**config.mk**
```make
export PLATFORM = asap7
export DESIGN_NAME = hazard_resolver
export DESIGN_NICKNAME = d
export VERILOG_FILES = /design/src/rtl/hazard_resolver.sv
export SDC_FILE = /design/constraint.sdc
export NUM_CORES = 1
export LEC_CHECK = 0
export ABC_AREA = 0
export BUFFER_PORTS_ARGS = -buffer_cell BUFx2_ASAP7_75t_R
export CORE_AREA = 1 1 5.1 5.3
export CORNER = BC
export DETAILED_ROUTE_END_ITERATION = 16
export DIE_AREA = 0 0 6.1 6.3
export PLACE_DENSITY = 0.78
export RECOVER_POWER = 50
export REMOVE_ABC_BUFFERS = 1
export SLEW_MARGIN = 20
export SYNTH_ARGS = -nofsm -noshare
export SYNTH_HDL_FRONTEND = slang
export SYNTH_SLANG_ARGS = --single-unit
export TNS_END_PERCENT = 30
```
**constraint.sdc**
```tcl
# times in ps, capacitances in fF
create_clock -name clk -period 140 [get_ports clk]
set_input_delay 7 -clock clk [delete_from_list [all_inputs] [get_ports clk]]
set_output_delay 7 -clock clk [all_outputs]
set_load 5 [all_outputs]
```
**src/rtl/hazard_resolver.sv**
```systemverilog
// hazard_resolver
// Consumer side of the register-collision interface. Combines the detector's
// per-stage collision flags with locally tracked EX/DM write/load status to
// produce operand forwarding selects, the load-use stall/bubble pair and the
// pipeline-advance enable (which also drives the detector's en). A small
// RUN/WAIT FSM freezes the pipeline while a slow load completes in DM.

module hazard_resolver #(
   parameter int MEM_WAIT = 0,
   parameter int CNT_W    = 4
) (
   input  logic       clk,
   input  logic       rst,
   input  logic       id_use_a,
   input  logic       id_use_b,
   input  logic       id_req_a_zero,
   input  logic       id_req_b_zero,
   input  logic       id_wen,
   input  logic       id_is_load,
   input  logic       flush,
   input  logic       ex_collision_a,
   input  logic       dm_collision_a,
   input  logic       ex_collision_b,
   input  logic       dm_collision_b,
   output logic [1:0] fwd_sel_a,
   output logic [1:0] fwd_sel_b,
   output logic       stall,
   output logic       bubble,
   output logic       pipe_en
);

   localparam logic [0:0]       ST_RUN     = 1'b0;
   localparam logic [0:0]       ST_WAIT    = 1'b1;
   localparam logic [CNT_W-1:0] MEM_WAIT_C = CNT_W'(MEM_WAIT);
   localparam logic [CNT_W-1:0] CNT_ONE    = CNT_W'(1);
   localparam logic [CNT_W-1:0] CNT_ZERO   = CNT_W'(0);

   logic             ex_wen_q,   ex_wen_d;
   logic             ex_load_q,  ex_load_d;
   logic             dm_wen_q,   dm_wen_d;
   logic             dm_load_q,  dm_load_d;
   logic [0:0]       state_q,    state_d;
   logic [CNT_W-1:0] cnt_q,      cnt_d;

   logic hit_ex_a_s, hit_dm_a_s, hit_ex_b_s, hit_dm_b_s;
   logic run_s, lu_s, kill_s;

   // A hit needs a real read of a non-$0 register that a live writer targets.
   assign hit_ex_a_s = ex_collision_a & id_use_a & ~id_req_a_zero & ex_wen_q;
   assign hit_dm_a_s = dm_collision_a & id_use_a & ~id_req_a_zero & dm_wen_q;
   assign hit_ex_b_s = ex_collision_b & id_use_b & ~id_req_b_zero & ex_wen_q;
   assign hit_dm_b_s = dm_collision_b & id_use_b & ~id_req_b_zero & dm_wen_q;

   assign run_s  = (state_q == ST_RUN);
   // A flushed ID instruction never needs its operand, so it never stalls.
   assign lu_s   = run_s & ex_load_q & (hit_ex_a_s | hit_ex_b_s) & ~flush;
   assign kill_s = lu_s | flush;

   // Output decode; while rst is high everything is forced to its idle value.
   always_comb begin
      fwd_sel_a = 2'd0;
      fwd_sel_b = 2'd0;
      stall     = 1'b0;
      bubble    = 1'b0;
      pipe_en   = 1'b1;
      if (rst) begin
         fwd_sel_a = 2'd0;
         fwd_sel_b = 2'd0;
         stall     = 1'b0;
         bubble    = 1'b0;
         pipe_en   = 1'b1;
      end else begin
         // EX holds the youngest value, so it wins over DM.
         if (hit_ex_a_s) begin
            fwd_sel_a = 2'd1;
         end else if (hit_dm_a_s) begin
            fwd_sel_a = 2'd2;
         end else begin
            fwd_sel_a = 2'd0;
         end
         if (hit_ex_b_s) begin
            fwd_sel_b = 2'd1;
         end else if (hit_dm_b_s) begin
            fwd_sel_b = 2'd2;
         end else begin
            fwd_sel_b = 2'd0;
         end
         stall   = lu_s | ~run_s;
         bubble  = lu_s;
         pipe_en = run_s;
      end
   end

   // Next-state: shift tracking while running, count down the load wait otherwise.
   always_comb begin
      ex_wen_d  = ex_wen_q;
      ex_load_d = ex_load_q;
      dm_wen_d  = dm_wen_q;
      dm_load_d = dm_load_q;
      state_d   = state_q;
      cnt_d     = cnt_q;
      case (state_q)
         ST_RUN: begin
            dm_wen_d  = ex_wen_q;
            dm_load_d = ex_load_q;
            ex_wen_d  = id_wen & ~kill_s;
            ex_load_d = id_is_load & ~kill_s;
            if (ex_load_q & ex_wen_q & (MEM_WAIT_C != CNT_ZERO)) begin
               state_d = ST_WAIT;
               cnt_d   = MEM_WAIT_C;
            end else begin
               state_d = ST_RUN;
               cnt_d   = cnt_q;
            end
         end
         ST_WAIT: begin
            cnt_d = cnt_q - CNT_ONE;
            if (cnt_q == CNT_ONE) begin
               state_d = ST_RUN;
            end else begin
               state_d = ST_WAIT;
            end
         end
         default: begin
            state_d = ST_RUN;
            cnt_d   = CNT_ZERO;
         end
      endcase
   end

   // State registers with synchronous reset.
   always_ff @(posedge clk) begin
      if (rst) begin
         ex_wen_q  <= 1'b0;
         ex_load_q <= 1'b0;
         dm_wen_q  <= 1'b0;
         dm_load_q <= 1'b0;
         state_q   <= ST_RUN;
         cnt_q     <= CNT_ZERO;
      end else begin
         ex_wen_q  <= ex_wen_d;
         ex_load_q <= ex_load_d;
         dm_wen_q  <= dm_wen_d;
         dm_load_q <= dm_load_d;
         state_q   <= state_d;
         cnt_q     <= cnt_d;
      end
   end

endmodule

```
# Word level (Yosys, flattened, before mapping)
# Cells that the tools add are included.
[totals]
register_bits = 8
out_inout_bits = 7
elab_cells = 44
[op_classes]
add_sub_neg = 1
eq_ne = 1
mux = 12
bitwise_logic = 25
[ops]
columns = ["cell", "n"]
rows = [
  ["AND 1 bit", 17],
  ["2-to-1 mux 2 bit", 6],
  ["inverter 1 bit", 5],
  ["== test 4 x 1 -> 1 bit, second input constant", 1],
  ["2-to-1 mux 1 bit", 4],
  ["2-to-1 mux 4 bit", 1],
  ["subtractor 4 x 1 -> 4 bit, second input constant", 1],
  ["OR 1 bit", 3],
  ["case mux 1 bit (2 select lines)", 1],
]

# Logic depth before layout (Yosys ltp)
# Gate-level depths: netlist of the first run.
[depth]
depth_word = 9
depth_mapped = 5

# Least setup slack after synthesis of the first run
# Ideal clock, no wire load.
[synth_timing]
path_kind = "flip-flop to flip-flop"
startpoint = "register state_q"
endpoint = "register cnt_q[3]"
setup_time_ps = 15.0
t_arrival_ps = 122.8
slack_ps = 2.1
stages_incl_launch_ff = 5
n_path_buf = 0
synth_period_minus_slack_ps = 137.9
cell_sequence = "DFFHQNx1 > INVx1 > AND4x1 > XNOR2x2 > AND2x2"
[synth_lines]
columns = ["element", "line_no", "rtl"]
rows = [
  ["from (decl)", "42", "logic [0:0] state_q, state_d;"],
  ["from (signal assigned)", "145", "state_q <= state_d;"],
  ["to (signal assigned)", "146", "cnt_q <= cnt_d;"],
  ["to (decl)", "43", "logic [CNT_W-1:0] cnt_q, cnt_d;"],
]

# Worst setup path after layout of the first run
[layout_timing]
startpoint = "register ex_wen_q"
endpoint = "output stall"
[layout_via]
elab_chain_cells = 6
[layout_lines]
columns = ["element", "line_no", "rtl"]
rows = [
  ["from (decl)", "38", "logic ex_wen_q, ex_wen_d;"],
  ["from (signal assigned)", "141", "ex_wen_q <= ex_wen_d;"],
  ["AND 1 bit (on tied branches)", "49, 51", ""],
  ["OR 1 bit *", "56", "assign lu_s = run_s & ex_load_q & (hit_ex_a_s | hit_ex_b_s) & ~flush;"],
  ["AND 1 bit * (2 in series)", "56", ""],
  ["OR 1 bit *", "88", "stall = lu_s | ~run_s;"],
  ["2-to-1 mux 1 bit *", "66", "if (rst) begin"],
  ["to (decl)", "27", "output logic stall,"],
]
# Mark *: on every way between the ends. The rest lies on a longest branch, timed or not.

==> reports/results.ini, run 1 <==
[route]
vias_per_cell = 4.78
drt-initial-drc-count = 13
detail-route-antenna-nets = 0
firstDrtPassIters = 2
routed_wl_um = 132
routedWlPerCell_um = 1.18
drc = 0
dr_total_vias = 535

[setup_path]
r2r-end = ex_load_q
timing.rr.start = ex_wen_q
arrival_ps = 149
worstRegToRegCells = 4
critPathKind = reg2out
crit_fanout = 3
start_kind = flop
endpoint_kind = output pin
r2r_slack_ps = 6
critPathRequiredTime_ps = 133

[worst_hold_path]
whs_path_depth = 3
min_from = id_is_load
hp-class = in2reg
holdPathEnd = ex_load_q

[final_layout]
fin_util = 0.563
diodes = 0
drive_above_1_share = 0.512
fillers = 88
syn_to_final_growth_pct = 50.0
nets = 97

[timing]
rsz0062_at_grt = yes
tns_ps = -47.8
period_needed_ps = 156
max_freq_mhz = 6410
fin_crit_sh = 1.11
slew_violations = 0
slew-limit-headroom = 0.912
setup_slack_ps = -15.9
timing.hold.ws_ps = 6.81
hold_violations = 0
clock_skew_ps = 1.18
worst_pin_slew_ps = 28.2
setup_viol = 6

[logic_synthesis]
yosys_warnings = 1
ys_seq_elements = 8
yosysSeqAreaShare = 0.379
synth.avg_cell_area_um2 = 0.114
syn_area_um2 = 6.15
syn_inst = 54
synth_cell_type_count = 17

[status]
status = finished, violations left
violations = setup timing

[power_and_ir_drop]
p_leak_nw = 6.02
clkPwrFrac = 0.341
p_int_uw = 127
power.share.combinational = 0.123
p_per_area_nw_per_um2 = 17900
finalPower_uw = 165
switchingPower_uw = 38.0
switching_share = 0.230
peakVddDrop_uv = 3600
p_seq_frac = 0.536

[clock_network]
cts.sinks = 8
tritoncts = done
clk_pin_slew_worst_paths_ps = 11
cts-root-buf = BUFx2
h-tree-depth = 1
clk_path_buf_depth = 2
cts_buffers = 3
insertion_delay_ps = 27

[grt]
grt_max_degree = 7
grt.total_usage = 0.0481
grt_pass1_vias = 565
grt_overflow = 0
grt_first_pass_wirelength_um = 233

[placed_design]
port_buffers = 19
place_hpwl_um = 101
place_congestion = 0.473

[floorplanning]
io_pins = 20
start_util = 0.375
core_area_um2 = 16.4
dieArea_um2 = 38.4
die_y_um = 6.30
fp-row-count = 15
die_w_um = 6.10

[run]
drv_cap = 0

==> sequential cells by signal, summed over array words and instances (netlist names) <==
register,flops
ex_wen_q,1
dm_wen_q,1
state_q,1
cnt_q,4
ex_load_q,1
==> per-stage QoR <==
step	cell area [µm²]	cells	setup WS, ps
final	9.23	112	-15.9
after global routing	9.23	112	-20.2
after CTS	9.14	111	-15.0
after detailed placement	8.43	103	5.55
after global placement	8.43	103	6.07
after floorplan	6.08	53	2.15
==> critical path: stages (launching register included) <==
cell      delay, ps
DFFHQNx1         41
OR4x1            30
AO21x2           24
OAI21x1          10
BUFx3            17
==> cell type report <==
class	count	area (µm²)	area share
multi-input cells	32	3.16	0.343
flip-flops and latches	8	2.33	0.253
repair buffers	26	2.06	0.223
well taps	30	0.875	0.0948
inverters	13	0.583	0.0632
clock buffers	3	0.219	0.0237
==> cells by family after synthesis <==
kind of cell | share of synthesized area
xor+xnor | 0.0261
buf+inv | 0.107
flops | 0.379
simple gates | 0.313
compound gates | 0.175
==> how the worst max path moves through the flow <==
stage              from        to  cells past startpoint
6_report       ex_wen_q     stall                      4
5_1_grt        ex_wen_q     stall                      4
4_1_cts        ex_wen_q     stall                      4
3_5_place_dp   ex_wen_q     stall                      4
3_3_place_gp   ex_wen_q     stall                      4
2_1_floorplan   state_q  cnt_q[3]                      4
==> Yosys cell counts <==
| master | instances | share of area |
|---|---|---|
| OR2x2 | 1 | 0.014 |
| OA211x2 | 1 | 0.019 |
| NOR2x1 | 9 | 0.13 |
| OAI21x1 | 1 | 0.019 |
| OA21x2 | 5 | 0.083 |
| AND4x1 | 4 | 0.066 |
| XNOR2x2 | 1 | 0.026 |
| INVx1 | 12 | 0.085 |
| DFFHQNx1 | 8 | 0.38 |
| BUFx2 | 1 | 0.012 |
| AO21x2 | 1 | 0.017 |
| AND3x1 | 1 | 0.014 |
| OR4x1 | 2 | 0.033 |
| NAND2x1 | 1 | 0.014 |
| AO32x1 | 2 | 0.038 |
| INVx2 | 1 | 0.0095 |
| AND2x2 | 3 | 0.043 |
==> power groups by stage <==
stage / registers, mW / clock network, mW / logic, mW
4_1_cts: 0.0885 / 0.0571 / 0.0202
5_1_grt: 0.0885 / 0.0600 / 0.0213
3_5_place_dp: 0.0912 / 0 / 0.0176
2_1_floorplan: 0.0911 / 0 / 0.00730
6_report: 0.0885 / 0.0564 / 0.0203
3_3_place_gp: 0.0912 / 0 / 0.0175
==> placed cells by master, fill, tap and decap left out, types with 2 or more instances in the layout <==
cell type	Yosys	layout
DFFHQNx1	8	8
INVx1	12	12
NOR2x1	9	9
OR4x1	2	2
AND4x1	4	4
OA21x2	5	5
AO32x1	2	2
AND2x2	3	3
BUFx2	1	18
BUFx3	0	11
==> timing repair <==
action	in CTS	in global routing
cloned	0	0
endpoints found under the hold margin	2	0
hold buffers	2	0
resized for setup	6	0
endpoints found under the setup margin	5	6
setup buffers	3	1
pin swaps	6	3
==> metal layers <==
metal  track usage  vias up  wire length [µm]
M1               -      232                 -
M2          0.0964      272                46
M3          0.0985       26                65
M4          0.0264        5                19
M5          0.0131        0                 1
M6               0        0                 0
M7               0        -                 0
(Power assumes the default switching activity.)
==> run 2: changes to the inputs <==
PLACE_DENSITY = 0.75   (was 0.78)
REMOVE_ABC_BUFFERS = unset   (was 1)
clock period = 200 ps   (was 140 ps; I/O delays follow)
==> run 2 against run 1 <==
Effect of this change: the flow now finishes without violations; final cell count shrank 4.5%; sequential power shrank 30%; routed wire length shrank 11%; power shrank 31%; utilization shrank 3.3 points; combinational power shrank 35%; first-iteration DRC count shrank 46%; clock power shrank 30%; largest cell class unchanged; largest power group unchanged.
==> reports/results.ini, run 2 (same netlist as run 1, synthesis figures left out) <==
[final_layout]
most-common-layout-cells = 24 x BUFx2, 12 x INVx1, 9 x NOR2x1  ; was 18 x BUFx2, 12 x INVx1, 11 x BUFx3
drive_above_1_share = 0.468  ; was 0.512
diodes = 0  ; unchanged
nets = 92  ; was 97
syn_to_final_growth_pct = 41.2  ; was 50.0%
largest_register_ffs = 4  ; unchanged
regMostFlops = cnt_q  ; unchanged
layout_commonest_cell = BUFx2  ; unchanged
fillers = 97  ; was 88
post-route-cell-area_um2 = 8.69  ; was 9.23 µm²

[power_and_ir_drop]
clkPwrFrac = 0.345  ; was 0.341
p_leak_nw = 5.07  ; was 6.02 nW
power.share.combinational = 0.114  ; was 0.123
peakVddDrop_uv = 2860  ; was 3600 µV
switching_share = 0.230  ; about the same
p_seq_frac = 0.541  ; was 0.536
p_int_uw = 88.4  ; was 127 µW
p_per_area_nw_per_um2 = 13200  ; was 17900 nW/µm²
switchingPower_uw = 26.4  ; was 38.0 µW

[clock_network]
cts-root-buf = BUFx2  ; unchanged
clk_path_buf_depth = 2  ; unchanged
tritoncts = done  ; unchanged
insertion_delay_ps = 27  ; about the same
clk_pin_slew_worst_paths_ps = 11  ; about the same
cts_buffers = 3  ; unchanged
h-tree-depth = 1  ; unchanged
cts.sinks = 8  ; unchanged

[route]
drt-initial-drc-count = 7  ; was 13
routedWlPerCell_um = 1.09  ; was 1.18 µm
routed_wl_um = 117  ; was 132 µm
detail-route-antenna-nets = 0  ; unchanged
vias_per_cell = 4.90  ; was 4.78
drc = 0  ; unchanged
dr_total_vias = 524  ; was 535
firstDrtPassIters = 2  ; unchanged

[setup_path]
slowest_delay_ps = 45  ; was 41 ps
start_kind = flop  ; unchanged
slowest_stage = DFFHQNx1  ; unchanged
worstRegToRegCells = 4  ; unchanged
critPathRequiredTime_ps = 190  ; was 133 ps
critPathKind = reg2out  ; unchanged
arrival_ps = 161  ; was 149 ps
r2r_slack_ps = 61  ; was 6 ps
crit_chain = OR4x1 -> AO21x1 -> OAI21x1 -> BUFx2  ; was OR4x1 -> AO21x2 -> OAI21x1 -> BUFx3
crit_fanout = 5  ; was 3
endpoint_kind = output pin  ; unchanged

[status]
status = completed  ; was finished, violations left

[floorplanning]
die_y_um = 6.30  ; unchanged
dieArea_um2 = 38.4  ; unchanged
fp-row-count = 15  ; unchanged
die_w_um = 6.10  ; unchanged
start_util = 0.375  ; unchanged
io_pins = 20  ; unchanged
core_area_um2 = 16.4  ; unchanged

[placed_design]
place_congestion = 0.484  ; was 0.473
placed_area_um2 = 8.34  ; was 8.43 µm²
place_hpwl_um = 100  ; was 101 µm
pre_cts_ws_ps = 57.0  ; was 5.55 ps
port_buffers = 19  ; unchanged

[worst_hold_path]
whs_path_depth = 3  ; unchanged
hp-class = in2reg  ; unchanged

[timing]
tns_ps = 0  ; was -47.8 ps
max_freq_mhz = 5850
period_needed_ps = 171
setup_viol = 0  ; was 6
slew_violations = 0  ; unchanged
fin_crit_sh = 0.855
setup_slack_ps = 28.9  ; was -15.9 ps
worst_pin_slew_ps = 34.7  ; was 28.2 ps
clock_skew_ps = 1.05  ; was 1.18 ps
hold_violations = 0  ; unchanged
rsz0062_at_grt = no  ; was yes
slew-limit-headroom = 0.892  ; was 0.912

[grt]
grt_max_degree = 7  ; unchanged
grt_overflow = 0  ; unchanged
grt_first_pass_wirelength_um = 186  ; was 233 µm
grt.total_usage = 0.0394  ; was 0.0481
grt_pass1_vias = 503  ; was 565

[logic_synthesis]
syn_nets = 67

[run]
drv_cap = 0  ; unchanged

[run 2: repair_timing]
| action | CTS | global route |
|---|---|---|
| setup buffers | 0 | 0 |
| resized for setup | 0 | 0 |
| endpoints found under the hold margin | 2 | 0 |
| hold buffers | 2 | 0 |
[run 2: final cells by class]
cell class / instances / area (µm²) / area share
Timing Repair Buffer: 21 / 1.53 / 0.176
Tap cell: 30 / 0.875 / 0.101
Clock buffer: 3 / 0.219 / 0.0252
Sequential cell: 8 / 2.33 / 0.268
Inverter: 13 / 0.583 / 0.0671
Multi-Input combinational cell: 32 / 3.15 / 0.362
[run 2: per-layer routing]
layer | global-route usage | wire [µm] | vias to the layer above
M1 | - | - | 222
M2 | 0.0809 | 43 | 258
M4 | 0.0206 | 17 | 8
M5 | 0.0218 | 6 | 0
M7 | 0 | 0 | -
M6 | 0 | 0 | 0
M3 | 0.0716 | 50 | 36
[run 2: critical path, delay by kind of cell (launching register included)]
family,cells,cell delay (ps)
flip-flops,1,45
AO/OA/AOI/OAI,2,35
AND/OR/NAND/NOR,1,32
buffers and inverters,1,20
[run 2: through the flow]
step                       util  hold WS, ps  cells  power, mW
final                     0.530         9.16    107      0.115
after global routing      0.530         8.47    107      0.119
after CTS                 0.531         8.99    107      0.115
after detailed placement  0.508         27.2    102     0.0762
after global placement    0.508         26.8    102     0.0760
after floorplan               -         15.2     54     0.0701
[run 2: power groups by stage]
stage               Sequential, mW  Combinational (mW)  Clock, mW
global placement            0.0639              0.0122          0
floorplan                   0.0638             0.00626          0
detailed placement          0.0639              0.0123          0
CTS                         0.0621              0.0132     0.0402
global route                0.0621              0.0138     0.0426
finish                      0.0621              0.0131     0.0396
[run 2: path summary, 6_finish.rpt]
kind,start,to
min,id_is_load,ex_load_q
min reg2reg,ex_load_q,ex_load_q
max reg2reg,state_q,cnt_q[3]
max,ex_wen_q,stall
==> run 3: changes to the inputs <==
PLACE_DENSITY = 0.62   (was 0.75)
==> run 3 against run 2 <==
Effect of this change: sequential share of layout area stayed put; sequential power hardly changed; clock power grew 2%; fmax is 0.68% lower; global-route usage grew 0.16 points; power is 0.58% higher; first-iteration DRC count decreased by 100%; setup slack worse by 1.2 ps; non-clock buffer count is the same; register-to-register slack about the same.
==> reports/results.ini, run 3 (same netlist as run 1, synthesis figures left out) <==
[run]
drv_cap = 0  ; unchanged

[floorplanning]
io_pins = 20  ; unchanged
fp-row-count = 15  ; unchanged
die_w_um = 6.10  ; unchanged
dieArea_um2 = 38.4  ; unchanged
core_area_um2 = 16.4  ; unchanged
start_util = 0.375  ; unchanged
die_y_um = 6.30  ; unchanged

[final_layout]
drive_above_1_share = 0.468  ; unchanged
layout_commonest_cell = BUFx2  ; unchanged
largest_register_ffs = 4  ; unchanged
diodes = 0  ; unchanged
most-common-layout-cells = 24 x BUFx2, 12 x INVx1, 9 x NOR2x1  ; unchanged
nets = 92  ; unchanged
regMostFlops = cnt_q  ; unchanged
syn_to_final_growth_pct = 41.2  ; unchanged

[clock_network]
clk_pin_slew_worst_paths_ps = 11  ; about the same
h-tree-depth = 1  ; unchanged
tritoncts = done  ; unchanged
insertion_delay_ps = 27  ; about the same
post-cts-setup-buffer-count = 0  ; unchanged
cts-root-buf = BUFx2  ; unchanged
clk_path_buf_depth = 2  ; unchanged
cts.sinks = 8  ; unchanged
cts_buffers = 3  ; unchanged

[power_and_ir_drop]
p_leak_nw = 5.07  ; unchanged
peakVddDrop_uv = 2190  ; was 2860 µV
p_per_area_nw_per_um2 = 13300  ; was 13200 nW/µm²
finalPower_uw = 115  ; about the same

[grt]
grt.total_usage = 0.0410  ; was 0.0394
grt_max_degree = 7  ; unchanged
grt_first_pass_wirelength_um = 196  ; was 186 µm
grt_overflow = 0  ; unchanged
grt_pass1_vias = 544  ; was 503

[timing]
fin_crit_sh = 0.861  ; was 0.855
worst_pin_slew_ps = 34.9  ; was 34.7 ps
setup_viol = 0  ; unchanged
clock_skew_ps = 1.08  ; was 1.05 ps
slew-limit-headroom = 0.891  ; was 0.892
period_needed_ps = 172  ; was 171 ps
tns_ps = 0  ; unchanged
rsz0062_at_grt = no  ; unchanged
slew_violations = 0  ; unchanged
max_freq_mhz = 5810  ; was 5850 MHz
hold_violations = 0  ; unchanged

[setup_path]
worstRegToRegCells = 4  ; unchanged
r2r_slack_ps = 62  ; was 61 ps
arrival_ps = 162  ; was 161 ps
start_kind = flop  ; unchanged
timing.rr.start = state_q  ; unchanged
endpoint_kind = output pin  ; unchanged
critPathRequiredTime_ps = 190  ; about the same
crit_fanout = 5  ; unchanged
r2r-end = cnt_q[3]  ; unchanged
critPathKind = reg2out  ; unchanged

[worst_hold_path]
hp-class = in2reg  ; unchanged
holdPathEnd = ex_load_q  ; unchanged
whs_path_depth = 3  ; unchanged
min_from = id_is_load  ; unchanged

[route]
routed_wl_um = 117  ; unchanged
firstDrtPassIters = 1  ; was 2
vias_per_cell = 4.83  ; was 4.90
detail-route-antenna-nets = 0  ; unchanged
routedWlPerCell_um = 1.09  ; unchanged
drc = 0  ; unchanged
drt-initial-drc-count = 0  ; was 7
dr_total_vias = 517  ; was 524

[logic_synthesis]
syn_nets = 67  ; unchanged

[status]
status = completed  ; unchanged

[placed_design]
place_congestion = 0.472  ; was 0.484
place_hpwl_um = 97.9  ; was 100 µm
port_buffers = 19  ; unchanged

## run 3: repair_timing
action | in CTS | in global routing
hold buffers | 2 | 0
gates resized for setup | 0 | 0
endpoints found under the hold margin | 2 | 0
## run 3: per-layer routing
metal / vias up / GRT usage / wire [µm] / share of wire
M1: 222 / - / - / -
M2: 257 / 0.0813 / 48 / 0.41
M3: 24 / 0.0700 / 47 / 0.40
M4: 14 / 0.0252 / 11 / 0.094
M5: 0 / 0.0283 / 9 / 0.077
M6: 0 / 0 / 0 / 0
M7: - / 0 / 0 / 0
## run 3: report_power, final
group	switching [mW]	internal (mW)	leakage (nW)
Sequential	0.000760	0.0613	1.31
Combinational	0.00603	0.00698	3.63
Clock	0.0203	0.0201	0.130
## run 3: worst max-delay path by stage
stage             start       end  slack [ps]
6_report       ex_wen_q     stall          28
5_1_grt        ex_wen_q     stall          23
2_1_floorplan   state_q  cnt_q[3]          62
3_3_place_gp    state_q  cnt_q[3]          60
3_5_place_dp    state_q  cnt_q[3]          58
4_1_cts        ex_wen_q     stall          30
## run 3: critical path, stage by stage (launching register included)
cell	delay [ps]
DFFHQNx1	45
OR4x1	32
AO21x1	25
OAI21x1	11
BUFx2	20
## run 3: cell type report
cell class | count | area (µm²)
timing repair buffer | 21 | 1.53
sequential | 8 | 2.33
clock buffer | 3 | 0.219
tap | 30 | 0.875
multi-input combinational | 32 | 3.15
inverter | 13 | 0.583
fill | 93 | 7.71
## run 3: stage by stage
stage	cell area (µm²)	instances	util	setup WS (ps)	hold WS [ps]
global placement	8.34	102	0.508	59.6	27.0
floorplan	6.15	54	-	62.1	15.2
global route	8.69	107	0.530	22.6	8.22
detailed placement	8.34	102	0.508	57.7	27.1
finish	8.69	107	0.530	27.8	8.70
CTS	8.70	107	0.531	29.6	8.66
